## src/rtl/seq_booth_mult.sv

```systemverilog
// -----------------------------------------------------------------------------
// seq_booth_mult
//   Sequential radix-2 Booth multiplier. Multiplies two WIDTH-bit operands,
//   which are either both signed or both unsigned, chosen per transaction.
//   The block retires one Booth step per clock and produces a 2*WIDTH-bit
//   product.
//
//   Operands are widened by one bit before the multiply: sign-extended in
//   signed mode, zero-extended in unsigned mode. This lets a single signed
//   Booth datapath serve both modes.
//
// Ports
//   clk          rising-edge clock
//   rst          synchronous, active-high reset
//   in_valid     operands and mode are valid
//   in_ready     block can accept operands (high only in IDLE)
//   a            multiplicand, WIDTH bits
//   b            multiplier, WIDTH bits
//   signed_mode  1: a and b are two's complement; 0: unsigned
//   out_valid    product valid; held until taken
//   out_ready    consumer accepts the product
//   p            product, 2*WIDTH bits; keeps its last value after hand-off
//   dbg_state    current FSM state (0 IDLE, 1 CALC, 2 DONE)
//
// Handshake semantics (both sides)
//   A transfer happens on a rising edge where valid && ready are both high.
//   A source that raises valid keeps it, and its data, stable until that
//   edge. Ready never depends combinationally on valid. Input operands are
//   captured only in IDLE, so in_valid while busy is ignored, not queued.
//   out_ready while out_valid is low has no effect.
//
// Timing
//   out_valid rises WIDTH+1 cycles after the accepting edge. The delay is
//   fixed and does not depend on the data. With out_ready tied high, the
//   block accepts one new operand pair every WIDTH+3 cycles.
// -----------------------------------------------------------------------------
module seq_booth_mult #(
  parameter int WIDTH = 8
) (
  input  logic               clk,
  input  logic               rst,
  input  logic               in_valid,
  output logic               in_ready,
  input  logic [WIDTH-1:0]   a,
  input  logic [WIDTH-1:0]   b,
  input  logic               signed_mode,
  output logic               out_valid,
  input  logic               out_ready,
  output logic [2*WIDTH-1:0] p,
  output logic [1:0]         dbg_state
);

  // Widened operand size.
  localparam int W1    = WIDTH + 1;
  // Iteration counter width. It is derived from WIDTH and is not meant to be
  // overridden.
  localparam int CNT_W = $clog2(WIDTH + 2);
  // The counter value seen during the final (W1-th) Booth step.
  localparam logic [CNT_W-1:0] LAST_STEP = CNT_W'(WIDTH);

  typedef enum logic [1:0] {
    IDLE = 2'd0,
    CALC = 2'd1,
    DONE = 2'd2
  } state_t;

  state_t state_q;
  state_t state_d;

  // Booth datapath registers.
  // The accumulator is one bit wider than the widened operands. With that
  // extra bit, A +/- M cannot overflow, even for
  // most-negative x most-negative.
  logic [W1-1:0]    m_q;      // multiplicand, widened
  logic [W1-1:0]    q_q;      // multiplier, shifted out LSB-first
  logic [W1:0]      acc_q;    // partial-product accumulator (A)
  logic             q_1_q;    // Booth look-behind bit
  logic [CNT_W-1:0] cnt_q;    // completed Booth steps
  logic [2*WIDTH-1:0] p_q;

  // Values produced by one Booth step.
  logic [W1:0]        m_sext;
  logic [W1:0]        sum;
  logic [W1:0]        acc_next;
  logic [W1-1:0]      q_next;
  logic               q_1_next;
  logic [2*WIDTH-1:0] prod_next;

  logic [W1-1:0] a_ext;
  logic [W1-1:0] b_ext;

  // ---------------------------------------------------------------------------
  // FSM: state register
  // ---------------------------------------------------------------------------
  always_ff @(posedge clk) begin
    if (rst) begin
      state_q <= IDLE;
    end else begin
      state_q <= state_d;
    end
  end

  // ---------------------------------------------------------------------------
  // FSM: next-state logic
  // ---------------------------------------------------------------------------
  always_comb begin
    state_d = state_q;
    case (state_q)
      IDLE: begin
        if (in_valid) begin
          state_d = CALC;
        end
      end
      CALC: begin
        if (cnt_q == LAST_STEP) begin
          state_d = DONE;
        end
      end
      DONE: begin
        // No new operands are accepted on the hand-off edge. IDLE is
        // reached first, and only then can in_ready rise.
        if (out_ready) begin
          state_d = IDLE;
        end
      end
      default: state_d = IDLE;
    endcase
  end

  // ---------------------------------------------------------------------------
  // FSM: outputs, decoded from the state alone
  // ---------------------------------------------------------------------------
  always_comb begin
    in_ready  = (state_q == IDLE);
    out_valid = (state_q == DONE);
    dbg_state = state_q;
  end

  // ---------------------------------------------------------------------------
  // Operand widening.
  // Signed mode copies the sign bit into the new top bit. Unsigned mode
  // fills it with 0. Either way the widened values are non-overflowing
  // W1-bit two's-complement numbers.
  // ---------------------------------------------------------------------------
  always_comb begin
    a_ext = signed_mode ? {a[WIDTH-1], a} : {1'b0, a};
    b_ext = signed_mode ? {b[WIDTH-1], b} : {1'b0, b};
  end

  // ---------------------------------------------------------------------------
  // One radix-2 Booth step.
  // The pair {Q[0], q_1} selects the action:
  //   01 -> add M
  //   10 -> subtract M
  //   00 or 11 -> no change
  // {A, Q, q_1} is then shifted right arithmetically by one bit.
  // ---------------------------------------------------------------------------
  always_comb begin
    m_sext = {m_q[W1-1], m_q};
    case ({q_q[0], q_1_q})
      2'b01:   sum = acc_q + m_sext;
      2'b10:   sum = acc_q - m_sext;
      default: sum = acc_q;
    endcase
    acc_next = {sum[W1], sum[W1:1]};
    q_next   = {sum[0], q_q[W1-1:1]};
    q_1_next = q_q[0];
    // The low 2*WIDTH bits of the shifted {A, Q}. After the final step this
    // is the full product.
    prod_next = {acc_next[WIDTH-2:0], q_next};
  end

  // ---------------------------------------------------------------------------
  // Datapath registers
  // ---------------------------------------------------------------------------
  always_ff @(posedge clk) begin
    if (rst) begin
      m_q   <= '0;
      q_q   <= '0;
      acc_q <= '0;
      q_1_q <= 1'b0;
      cnt_q <= '0;
      p_q   <= '0;
    end else begin
      case (state_q)
        IDLE: begin
          if (in_valid) begin
            // The mode is used only here. The widened operands carry the
            // mode forward, so input changes after this edge are ignored.
            m_q   <= a_ext;
            q_q   <= b_ext;
            acc_q <= '0;
            q_1_q <= 1'b0;
            cnt_q <= '0;
          end
        end
        CALC: begin
          acc_q <= acc_next;
          q_q   <= q_next;
          q_1_q <= q_1_next;
          cnt_q <= cnt_q + 1'b1;
          if (cnt_q == LAST_STEP) begin
            p_q <= prod_next;
          end
        end
        default: begin
          // In DONE, p holds stable through any amount of backpressure.
        end
      endcase
    end
  end

  assign p = p_q;

endmodule

```

## config.mk

```make
export PLATFORM = asap7
export DESIGN_NAME = seq_booth_mult
export DESIGN_NICKNAME = d
export VERILOG_FILES = /design/src/rtl/seq_booth_mult.sv
export SDC_FILE = /design/constraint.sdc
export NUM_CORES = 1
export LEC_CHECK = 0
export ABC_AREA = 1
export BUFFER_PORTS_ARGS = -buffer_cell BUFx2_ASAP7_75t_R
export CAP_MARGIN = 20
export CORE_MARGIN = 1.5
export CORE_UTILIZATION = 30
export CORNER = BC
export CTS_CLUSTER_SIZE = 40
export DETAILED_ROUTE_END_ITERATION = 16
export HOLD_SLACK_MARGIN = 12.0
export SLEW_MARGIN = 20
export SYNTH_ARGS = -nofsm -noshare
export SYNTH_HDL_FRONTEND = slang
export SYNTH_SLANG_ARGS = --single-unit
export TNS_END_PERCENT = 100
```

## constraint.sdc

```tcl
# times in ps, capacitances in fF
create_clock -name clk -period 220 [get_ports clk]
set_input_delay 33 -clock clk [delete_from_list [all_inputs] [get_ports clk]]
set_output_delay 33 -clock clk [all_outputs]
set_load 2 [all_outputs]
```

==> summary by stage, run 1 <==
Critical path
For the worst setup path, the data required time is about 260 ps. STA classifies the critical path startpoint as a flop. The startpoint-to-endpoint class of the critical path is flop to flop.

The worst setup path is captured at a flop. The largest fanout on the critical path is 3. For the worst setup path, the data arrival time is 283 ps.

Clock network
The number of CTS-inserted buffers is 5. The clock sink total is 50. The clock-pin slew on the worst setup and hold paths is 25 ps. The clock root buffer is BUFx4_ASAP7_75t_R. The clock passes through at most 2 buffers. The depth of the CTS H-tree is 2.

TritonCTS built the clock tree. The insertion delay to the later sink of the worst-skew pair is roughly 47 ps.

Route
The final routed wire length divided by cell count is 1.65 µm. The number of iterations in the first detailed-routing pass is 4. Wires add up to roughly 1000 µm. The first-iteration detailed-routing DRC count is 52. The remaining number of nets flagged by the antenna check after routing is 0. The number of vias per cell is 5.94. The count of unresolved DRC violations after routing is 0.

The routed layout has 3778 vias.

Layout
The multi-input combinational cells in the finished layout cover a total of 30.8 µm². The net count of the finished layout is approximately 560. The antenna cell count is 0.

The count of placed standard cells in the final layout, fillers left out is 636. Summing all flip-flop and latch instances after layout gives 14.6 µm². The area growth from synthesis to layout is 24.2%. The proportion of layout cells with a drive suffix above 1 is 0.459. The number of fill cells in the layout is 823.

Timing
At the pin with the least slew margin, the transition time is 67.0 ps. Based on the critical path, the design can be clocked at up to 4060 MHz. The headroom to the max-slew limit is 0.791. The worst setup margin is -26.6 ps. Of the available clock period, the critical path in the final layout requires 1.12. The minimum clock period after layout is 247 ps. The total negative slack for setup checks is -236 ps. Setup repair after global routing could not meet its margin everywhere. The final count of hold timing violations was 0. The number of failing setup endpoints in the final timing report is 13. The max-slew violation count is 0. The clock arrives with 4.01 ps of skew.

Synthesis
The count of unique library cells instantiated by Yosys is 32. The synthesized netlist occupies a cell area of 50.1 µm². The number of nets in the synthesized netlist is between 400 and 500. The synthesized design spends more area on one cell type than any other, namely DFFHQNx1_ASAP7_75t_R. The area share of the leading cell type in the synthesized netlist is 0.291. The mean instance size in the synthesized netlist is about 0.12 µm². The number of synthesis warnings is 1. The most common cell in the synthesized netlist is INVx1_ASAP7_75t_R. Synthesis inferred 50 register bits. The commonest register cell after synthesis is DFFHQNx1_ASAP7_75t_R.

In the synthesized netlist, the number of instances is 433. The share of the Yosys chip area taken by registers is 0.291. After synthesis, the cell types taking the most area are DFFHQNx1_ASAP7_75t_R 29%, OA21x2_ASAP7_75t_R 12%, AOI21x1_ASAP7_75t_R 8.4%. The proportion of synthesized flip-flops having asynchronous set or reset is 0. By count the netlist is led by 68 x INVx1_ASAP7_75t_R, 61 x OA21x2_ASAP7_75t_R, 50 x DFFHQNx1_ASAP7_75t_R, 38 x NOR2x1_ASAP7_75t_R, 36 x AOI21x1_ASAP7_75t_R.

Outcome
The checks that failed: negative setup slack. The run finished, with violations left.

Power and ir drop
The internal power of the cells totals 625 µW. Of the total power, combinational logic draws 0.423. The fraction of power spent switching nets is 0.372. The design draws between 900 and 1000 µW. Of the total power, registers draw 0.376.

The share of power burned in the clock network is 0.202. For this design the total switching power over the nets is between 300 and 400 µW. In this run the static leakage power is 0.0422 µW. The peak supply drop is 4.26 mV.

Power spread over the standard cell area amounts to 16000 nW/µm².

Die
The die span in y is 15.9 µm. The die outline area is 253 µm². The area of the placeable core is 164 µm². The die boundary width is 15.9 µm. The number of primary I/O pins is 41.

The initial utilization of the core area, before any placement, comes to 0.306. Row generation in the floorplan step produced 47 rows.

GRT
The global-route total usage across every layer is 0.0529. The first global-routing pass estimated 1740 µm of wire. The via count of the first global-routing pass is 3705.

The remaining global-route overflow is 0. The maximum number of pins on one net before global-route repair is 41.

Place
In this run the tool buffered the top-level ports with 40 buffer cells. The cell total after placement is 602. At the placement stage, the worst setup path has a slack of -29.3 ps.

Routability-driven placement finished with a final weighted congestion of 0.518. Summed over all nets, the half-perimeter wirelength after detailed placement is 815 µm.

Worst hold path
The type of the tightest min-delay check is input port to flop.

Flow run
The number of violations of the max-capacitance limit is 0.
## placed cells by master (no fill, tap or decap), types with 7 or more instances in the layout
master | synthesis | routed
NAND2x2_ASAP7_75t_R | 6 | 9
BUFx3_ASAP7_75t_R | 2 | 54
AND2x2_ASAP7_75t_R | 25 | 25
OAI21x1_ASAP7_75t_R | 25 | 25
DFFHQNx1_ASAP7_75t_R | 50 | 48
AOI21x1_ASAP7_75t_R | 36 | 36
AND3x1_ASAP7_75t_R | 14 | 14
AO21x1_ASAP7_75t_R | 25 | 25
NAND3x1_ASAP7_75t_R | 8 | 7
OA21x2_ASAP7_75t_R | 61 | 61
XOR2x2_ASAP7_75t_R | 7 | 7
BUFx2_ASAP7_75t_R | 13 | 61
NOR2x1_ASAP7_75t_R | 38 | 36
NAND2x1_ASAP7_75t_R | 32 | 29
INVx1_ASAP7_75t_R | 68 | 66
## cells by family after synthesis
family          synth area share
flops                      0.291
fa+ha+maj                0.00670
simple gates               0.243
buf+inv                    0.103
compound gates             0.328
xor+xnor                  0.0291
## sequential cells by signal, summed over array words and instances (netlist names)
register / flops
p: 16
acc_q: 9
m_q: 9
q_q: 9
cnt_q: 4
dbg_state: 2
q_1_q: 1
## final timing paths
check         from  endpoint  slack [ps]  cells past startpoint
max          q_1_q  acc_q[5]         -27                     13
min            rst  acc_q[7]          13                      3
max reg2reg  q_1_q  acc_q[5]         -27                     13
min reg2reg   p[8]      p[8]          46                      2
## metrics by stage
stage          cell area, µm²  hold WS, ps  utilization
5_1_grt                  62.2         12.2        0.380
6_report                 62.2         13.4        0.380
3_5_place_dp             59.0         45.5        0.360
2_1_floorplan            50.1         38.6            -
3_3_place_gp             59.0         45.6        0.360
4_1_cts                  61.8         12.3        0.377
## critical path, cell delays in order (launching register included)
cell and delay [ps]:
DFFHQNx1_ASAP7_75t_R 48, INVx1_ASAP7_75t_R 14, NOR2x1_ASAP7_75t_R 12, NOR2x1_ASAP7_75t_R 12, XOR2x2_ASAP7_75t_R 29, FAx1_ASAP7_75t_R 13
INVx1_ASAP7_75t_R 14, OAI21x1_ASAP7_75t_R 13, AOI21x1_ASAP7_75t_R 14, AOI21x1_ASAP7_75t_R 14, OR2x2_ASAP7_75t_R 20, AOI21x1_ASAP7_75t_R 12
OAI21x1_ASAP7_75t_R 10, AOI21x1_ASAP7_75t_R 9
## power groups by stage
stage / logic [µW] / clock network (µW) / registers [µW]
floorplan: 317 / 0 / 387
global route: 441 / 216 / 376
global placement: 396 / 0 / 388
CTS: 420 / 204 / 374
finish: 421 / 201 / 374
detailed placement: 398 / 0 / 388
## cell type report
type	instances	share of cell area
clock buffers	5	0.00820
clock inverters	3	0.00492
inverters	71	0.0516
multi-input cells	292	0.495
flip-flops and latches	50	0.235
well taps	94	0.0441
repair buffers	121	0.162
## layer usage
layer / GRT usage / wire length, µm / vias up
M7: 0 / 0 / -
M6: 0 / 0 / 0
M5: 0.0116 / 24 / 0
M4: 0.0184 / 79 / 24
M3: 0.105 / 498 / 136
M2: 0.122 / 445 / 2011
M1: - / - / 1607
## what timing repair did
| action | CTS | global route |
|---|---|---|
| pin swaps | 8 | 6 |
| hold buffers | 17 | 4 |
| cloned | 0 | 0 |
| setup buffers | 4 | 1 |
| endpoints found under the hold margin | 14 | 4 |
| gates resized for setup | 7 | 0 |
| setup endpoints to repair | 14 | 16 |
(Power assumes the default switching activity.)
==> inputs of run 2 (changes only) <==
--- a/config.mk
+++ b/config.mk
@@ -14,6 +14,7 @@
 export CTS_CLUSTER_SIZE = 40
 export DETAILED_ROUTE_END_ITERATION = 16
 export HOLD_SLACK_MARGIN = 12.0
+export SETUP_SLACK_MARGIN = 15.0
 export SLEW_MARGIN = 20
 export SYNTH_ARGS = -nofsm -noshare
 export SYNTH_HDL_FRONTEND = slang
==> run 2 against run 1 <==
The run still ends with negative setup slack unresolved. Critical path depth shrank 1. Sequential share of layout area is 0.44 points lower. Cell count up 1.4%. Combinational power up 1%. Hold slack lost 0.31 ps. Critical path type unchanged.
==> summary by stage, run 2 (synthesis gave the netlist of run 1 again) <==
Clock network
The insertion delay to the later sink of the worst-skew pair is 47 ps (about the same). The clock-pin slew on the worst setup and hold paths was 25 ps (about the same). The clock root buffer is BUFx4_ASAP7_75t_R (unchanged).

The maximum count of clock buffers along a single path is 2 (unchanged). The depth of the CTS H-tree is 2 (unchanged). The clock sink total was 50 (unchanged). The number of CTS-inserted buffers is 5 (unchanged).

The TritonCTS clock tree is built (unchanged).

Place
The number of buffers inserted by port buffering came to 40 (unchanged). The post-placement worst setup slack came to -30.6 ps (was -29.3 ps). The detailed placement HPWL is 815 µm (unchanged).

The cell total after placement is 599 (was 602). The global placement routability congestion is 0.516 (was 0.518).

Outcome
Status: finished with violations (unchanged). Violated checks: negative setup slack (unchanged).

GRT
The global-route wire length before repair is 1760 µm (was 1740 µm). The global-route total usage across every layer is 0.0532 (was 0.0529). The maximum number of pins on one net before global-route repair is 23 (was 41). The remaining global-route overflow was 0 (unchanged).

The via count of the first global-routing pass is 3781 (was 3705).

Worst hold path
The type of the tightest min-delay check was input port to flop (unchanged).

Die
The die outline area came to 253 µm² (unchanged). The number of primary I/O pins is 41 (unchanged). The effective utilization at floorplan is 0.306 (unchanged). The total number of placement rows came to 47 (unchanged). The die span in y is 15.9 µm (unchanged).

The die boundary width came to 15.9 µm (unchanged). The area of the placeable core came to 164 µm² (unchanged).

Timing
The number of failing setup endpoints in the final timing report is 13 (unchanged). The worst setup margin is -22.5 ps (was -26.6 ps). Unrepaired setup endpoints after global routing: yes (unchanged). The total negative slack for setup checks is -210 ps (was -236 ps). The fmax is 4120 MHz (was 4060 MHz). The slew at the pin with the worst max-slew slack is 97.9 ps (was 67.0 ps). The period utilization is 1.10 (was 1.12). The max-slew violation count is 0 (unchanged). The minimum clock period after layout is 243 ps (was 247 ps). The worst clock skew is 3.61 ps (was 4.01 ps). The final count of hold timing violations came to 0 (unchanged). The headroom to the max-slew limit came to 0.694 (was 0.791).

Layout
The antenna cell count is 0 (unchanged). The final net count is 572 (was 563). The proportion of layout cells with a drive suffix above 1 is 0.475 (was 0.459). The count of placed standard cells in the final layout, fillers left out is 645 (was 636).

The layout-stage area growth over the synthesis result is 26.7% (was 24.2%). The flip-flop count of the largest register after layout is 16 (unchanged). Commonest cells after routing, fill and taps aside: 64 x INVx1_ASAP7_75t_R, 64 x BUFx2_ASAP7_75t_R, 61 x OA21x2_ASAP7_75t_R, 60 x BUFx3_ASAP7_75t_R, 47 x DFFHQNx1_ASAP7_75t_R (was 66 x INVx1_ASAP7_75t_R, 61 x OA21x2_ASAP7_75t_R, 61 x BUFx2_ASAP7_75t_R, 54 x BUFx3_ASAP7_75t_R, 48 x DFFHQNx1_ASAP7_75t_R).

Power and ir drop
The fraction of power spent switching nets came to 0.374 (was 0.372). The power per unit of standard cell area is 16000 nW/µm² (about the same). The leakage power figure was 0.0432 µW (was 0.0422 µW). The combinational cell fraction of total power is 0.422 (was 0.423).

The design internal power came to 634 µW (was 625 µW). The switching power total is 379 µW (was 371 µW). The sequential share of power is 0.371 (was 0.376). The peak supply drop was 4.70 mV (was 4.26 mV). The share of power burned in the clock network was 0.208 (was 0.202).

Critical path
The reg-to-reg critical path endpoint was acc_q[3] (was acc_q[5]). The slowest cell on the critical path is DFFHQNx1_ASAP7_75t_R (unchanged). The largest fanout on the critical path is 6 (was 3). The last element of the critical path is acc_q[3] (was acc_q[5]).

The worst path buffer plus inverter count came to 2 (unchanged). Cell-by-cell trace of the critical path: BUFx3 -> NAND2x2 -> BUFx6f -> OAI21x1 -> NOR2x1 -> OAI21x1 -> AND2x4 -> AOI21x1 -> XOR2x2 -> AO21x1 -> AO21x1 -> AND2x2 (was INVx1 -> NOR2x1 -> NOR2x1 -> XOR2x2 -> FAx1 -> INVx1 -> OAI21x1 -> AOI21x1 -> AOI21x1 -> OR2x2 -> AOI21x1 -> OAI21x1 -> AOI21x1). The data arrival time of the critical path was 282 ps (was 283 ps).

The origin of the worst setup path is q_1_q (unchanged). The stage delay of the slowest cell on the critical path is 44 ps (was 48 ps). The logic depth of the worst setup path including buffers came to 12 (was 13). The type of origin of the critical path is a flop (unchanged). The category of cells accounting for the largest share of critical-path delay is compound AO/OA/AOI/OAI gates (unchanged). The required time reported for the critical path endpoint is 259 ps (was 256 ps). The kind of capture point of the worst setup path was a flop (unchanged). The depth of the most critical reg-to-reg path is 12 (was 13). The worst flop-to-flop path startpoint is q_1_q (unchanged).

The startpoint-to-endpoint class of the critical path is flop to flop (unchanged). The register-to-register setup slack is -23 ps (was -27 ps).

Route
The aggregate routed wire length is 1050 µm (about the same). The number of vias per cell came to 5.90 (was 5.94). The first-iteration detailed-routing DRC count is 85 (was 52). The count of unresolved DRC violations after routing is 0 (unchanged). The final routed wire length divided by cell count was 1.63 µm (was 1.65 µm).

The remaining number of nets flagged by the antenna check after routing is 0 (unchanged). The number of iterations in the first detailed-routing pass is 4 (unchanged). The routed via count is 3808 (was 3778).

Flow run
The number of violations of the max-capacitance limit is 0 (unchanged).
-- run 2: changes by cell type in the layout (fill, tap and decap cells not counted), sizes merged --
cell,change
INV,-1
BUF,+9
CKINVDC,+1
-- run 2: worst min-delay path, stage by stage --
cell and delay, ps:
BUFx2_ASAP7_75t_R 10, BUFx2_ASAP7_75t_R 21, AOI21x1_ASAP7_75t_R 8
-- run 2: worst min-delay path by stage --
stage,slack [ps],endpoint,start,cells after the start
after floorplan,39,m_q[0],a[0],1
after global placement,46,q_q[7],q_q[7],2
after detailed placement,45,q_q[7],q_q[7],2
after CTS,13,acc_q[8],rst,3
after global routing,13,acc_q[7],rst,3
final,13,acc_q[6],rst,3
-- run 2: timing repair --
action                                 in CTS  in global routing
endpoints found under the hold margin      20                  0
pin swaps                                  13                 17
gates resized for setup                     9                  1
hold buffers                               24                  0
gates cloned                                0                  0
setup buffers                               8                  6
setup endpoints to repair                  17                 16
-- run 2: area by class of cell --
cell class                      instances  area, µm²
Multi-Input combinational cell        292       31.0
Tap cell                               94       2.74
Inverter                               71       3.24
Timing Repair Buffer                  130       10.8
Clock inverter                          3      0.569
Sequential cell                        50       14.6
Fill cell                             796        100
Clock buffer                            5      0.510
-- run 2: power groups by stage --
stage                     Sequential, µW  Clock [µW]  Combinational (µW)
after floorplan                      387           0                 317
after global placement               389           0                 388
final                                375         210                 427
after CTS                            375         215                 419
after global routing                 377         226                 449
after detailed placement             389           0                 389
-- run 2: stage by stage --
stage	power [µW]	hold WS, ps	util	area [µm²]
2_1_floorplan	704	38.6	-	50.2
3_3_place_gp	777	45.8	0.359	58.7
3_5_place_dp	779	45.4	0.359	58.7
4_1_cts	1010	13.1	0.383	62.8
5_1_grt	1050	12.7	0.387	63.4
6_report	1010	13.1	0.387	63.4
-- run 2: layer usage --
metal | global-route usage | vias up | wire length, µm
M1 | - | 1623 | -
M2 | 0.123 | 2042 | 465
M3 | 0.105 | 123 | 494
M4 | 0.0203 | 20 | 72
M5 | 0.00993 | 0 | 22
M6 | 0 | 0 | 0
M7 | 0 | - | 0
==> inputs of run 3 (changes only) <==
==> constraint.sdc (replaced) <==
# times in ps, capacitances in fF
create_clock -name clk -period 220 [get_ports clk]
set_input_delay 11 -clock clk [delete_from_list [all_inputs] [get_ports clk]]
set_output_delay 11 -clock clk [all_outputs]
set_load 2 [all_outputs]
==> run 3 against run 2 <==
The flow still finishes with violations (negative setup slack). Sequential power about the same. Clock skew about the same. Total power down 0.77%. First-iteration DRC count down 66%. Largest cell class unchanged.
==> summary by stage, run 3 (synthesis gave the netlist of run 1 again) <==
Die
The effective utilization at floorplan is 0.306 (unchanged). The total number of placement rows is 47 (unchanged). The die span in y is 15.9 µm (unchanged). The area of the placeable core is 164 µm² (unchanged). The number of primary I/O pins is 41 (unchanged). The die boundary width is 15.9 µm (unchanged). The die outline area was 253 µm² (unchanged).

Layout
The area taken by flip-flops and latches is 14.6 µm² (unchanged). The number of fill cells in the layout is 822 (was 796). The combined area of the multi-input logic cells is 30.9 µm² (was 31.0 µm²). The final net count is 593 (was 572). Leaving out fill and tap cells, the most frequent cell in the layout is BUFx2_ASAP7_75t_R. The proportion of layout cells with a drive suffix above 1 came to 0.497 (was 0.475).

The final core utilization is 0.395 (was 0.387). Commonest cells after routing, fill and taps aside: 88 x BUFx2_ASAP7_75t_R, 64 x INVx1_ASAP7_75t_R, 61 x OA21x2_ASAP7_75t_R, 58 x BUFx3_ASAP7_75t_R, 47 x DFFHQNx1_ASAP7_75t_R (was 64 x INVx1_ASAP7_75t_R, 64 x BUFx2_ASAP7_75t_R, 61 x OA21x2_ASAP7_75t_R, 60 x BUFx3_ASAP7_75t_R, 47 x DFFHQNx1_ASAP7_75t_R). The antenna cell count was 0 (unchanged). The layout-stage area growth over the synthesis result is 29.2% (was 26.7%). The flip-flop count of the largest register after layout is 16 (unchanged).

Power and ir drop
The peak supply drop was 3.76 mV (was 4.70 mV). The power per unit of standard cell area is 15500 nW/µm² (was 16000 nW/µm²). The overall power of the completed layout is 1010 µW (about the same).

The leakage power figure was 0.0439 µW (was 0.0432 µW).

Route
The number of iterations in the first detailed-routing pass is 3 (was 4). The number of vias per cell is 5.89 (was 5.90). The topmost layer with routed signal wires is M5 (unchanged). The final routed wire length divided by cell count is 1.64 µm (was 1.63 µm). The routed via count is 3920 (was 3808). The aggregate routed wire length was 1090 µm (was 1050 µm). The remaining number of nets flagged by the antenna check after routing is 0 (unchanged). The detailed-routing wirelength on M2 is 463 µm (was 465 µm). The M4 wire length is 74 µm (was 72 µm). The M3 wire length came to 529 µm (was 494 µm).

The first-iteration detailed-routing DRC count came to 29 (was 85). The count of unresolved DRC violations after routing is 0 (unchanged).

Critical path
The stage delay of the slowest cell on the critical path came to 44 ps (about the same). Cell-by-cell trace of the critical path: BUFx3 -> NAND2x2 -> BUFx6f -> OAI21x1 -> BUFx3 -> NAND2x1 -> AOI21x1 -> NOR2x1 -> NAND2x1 -> OAI21x1 -> AOI21x1 -> NAND2x1 -> AOI21x1 -> OAI21x1 -> AOI21x1 (was BUFx3 -> NAND2x2 -> BUFx6f -> OAI21x1 -> NOR2x1 -> OAI21x1 -> AND2x4 -> AOI21x1 -> XOR2x2 -> AO21x1 -> AO21x1 -> AND2x2). The kind of capture point of the worst setup path was a flop (unchanged). The data arrival time of the critical path is 290 ps (was 282 ps). The type of origin of the critical path is a flop (unchanged). The startpoint-to-endpoint class of the critical path is flop to flop (unchanged). The slowest cell on the critical path is DFFHQNx1_ASAP7_75t_R (unchanged).

The cell seen most often among critical-path stages is AOI21x1_ASAP7_75t_R. The required time reported for the critical path endpoint is 264 ps (was 259 ps). The largest fanout on the critical path is 5 (was 6).

Clock network
The maximum count of clock buffers along a single path is 2 (unchanged). The clock sink total is 50 (unchanged). The depth of the CTS H-tree is 2 (unchanged). The clock-pin slew on the worst setup and hold paths is 24 ps (was 25 ps). The clock root buffer is BUFx4_ASAP7_75t_R (unchanged). The number of CTS-inserted buffers came to 5 (unchanged). The insertion delay to the later sink of the worst-skew pair was 46 ps (was 47 ps).

The TritonCTS clock tree was built (unchanged).

Timing
The worst clock skew was 3.59 ps (was 3.61 ps). The worst setup margin was -25.5 ps (was -22.5 ps). The minimum clock period after layout is 245 ps (was 243 ps). The final count of hold timing violations is 0 (unchanged). The slew at the pin with the worst max-slew slack is 93.6 ps (was 97.9 ps).

The period utilization came to 1.12 (was 1.10). The number of failing setup endpoints in the final timing report was 13 (unchanged). The max-slew violation count is 0 (unchanged). The headroom to the max-slew limit is 0.708 (was 0.694). The fmax was 4070 MHz (was 4120 MHz).

Unrepaired setup endpoints after global routing: yes (unchanged).

GRT
The remaining global-route overflow is 0 (unchanged). The via count of the first global-routing pass is 3914 (was 3781). The global-route total usage across every layer is 0.0535 (was 0.0532). The global-route wire length before repair is 1760 µm (about the same). The maximum number of pins on one net before global-route repair is 37 (was 23).

Worst hold path
The type of the tightest min-delay check was input port to flop (unchanged).

Outcome
Violated checks: negative setup slack (unchanged). Status: finished with violations (unchanged).

Place
The number of buffers inserted by port buffering is 40 (unchanged). The detailed placement HPWL is 809 µm (was 815 µm). The global placement routability congestion is 0.522 (was 0.516).

Flow run
The number of violations of the max-capacitance limit is 0 (unchanged).
[run 3: changes by cell type in the layout (fill, tap and decap cells not counted), sizes merged]
cell,before,now
BUF,135,156
[run 3: worst max-delay path: cells and delay by family, from the launching register on]
kind            cells  cell delay [ps]
buf+inv             3               53
simple gates        5               54
flops               1               44
compound gates      7               88
[run 3: power breakdown]
group / internal, µW / switching [µW]
Clock: 66.2 / 131
Combinational: 206 / 227
Sequential: 361 / 14.8
[run 3: what timing repair did]
item,CTS,global route
resized for setup,5,5
setup buffers,8,5
endpoints found under the hold margin,27,0
pin swaps,25,27
hold buffers,48,0
endpoints found under the setup margin,16,16
gates cloned,0,0
[run 3: path summary, 6_finish.rpt]
| kind | startpoint | endpoint | slack [ps] | cells after the start |
|---|---|---|---|---|
| min | in_valid | dbg_state[0] | 13 | 4 |
| max reg2reg | q_1_q | acc_q[6] | -25 | 15 |
| min reg2reg | p[15] | p[15] | 46 | 2 |
| max | q_1_q | acc_q[6] | -25 | 15 |
[run 3: layer usage]
metal | vias up | GRT usage
M1 | 1666 | -
M2 | 2106 | 0.121
M3 | 128 | 0.110
M4 | 20 | 0.0163
M5 | 0 | 0.0112
M6 | 0 | 0
M7 | - | 0
[run 3: final cells by class]
| cell class | count | share of cell area |
|---|---|---|
| clock buffer | 5 | 0.00788 |
| clock inverter | 3 | 0.00766 |
| inverter | 71 | 0.0500 |
| multi-input combinational | 292 | 0.477 |
| sequential | 50 | 0.226 |
| tap | 94 | 0.0424 |
| timing repair buffer | 151 | 0.189 |
[run 3: per-stage QoR]
stage | setup WS (ps) | instances | hold WS [ps] | cell area [µm²] | setup TNS [ps]
4_1_cts | -26.5 | 661 | 12.6 | 64.0 | -230
3_5_place_dp | -32.0 | 597 | 28.2 | 58.5 | -335
2_1_floorplan | -31.1 | 433 | 16.6 | 50.2 | -197
5_1_grt | -35.6 | 666 | 12.4 | 64.7 | -368
6_report | -25.5 | 666 | 12.6 | 64.7 | -246
3_3_place_gp | -27.9 | 597 | 28.4 | 58.5 | -299
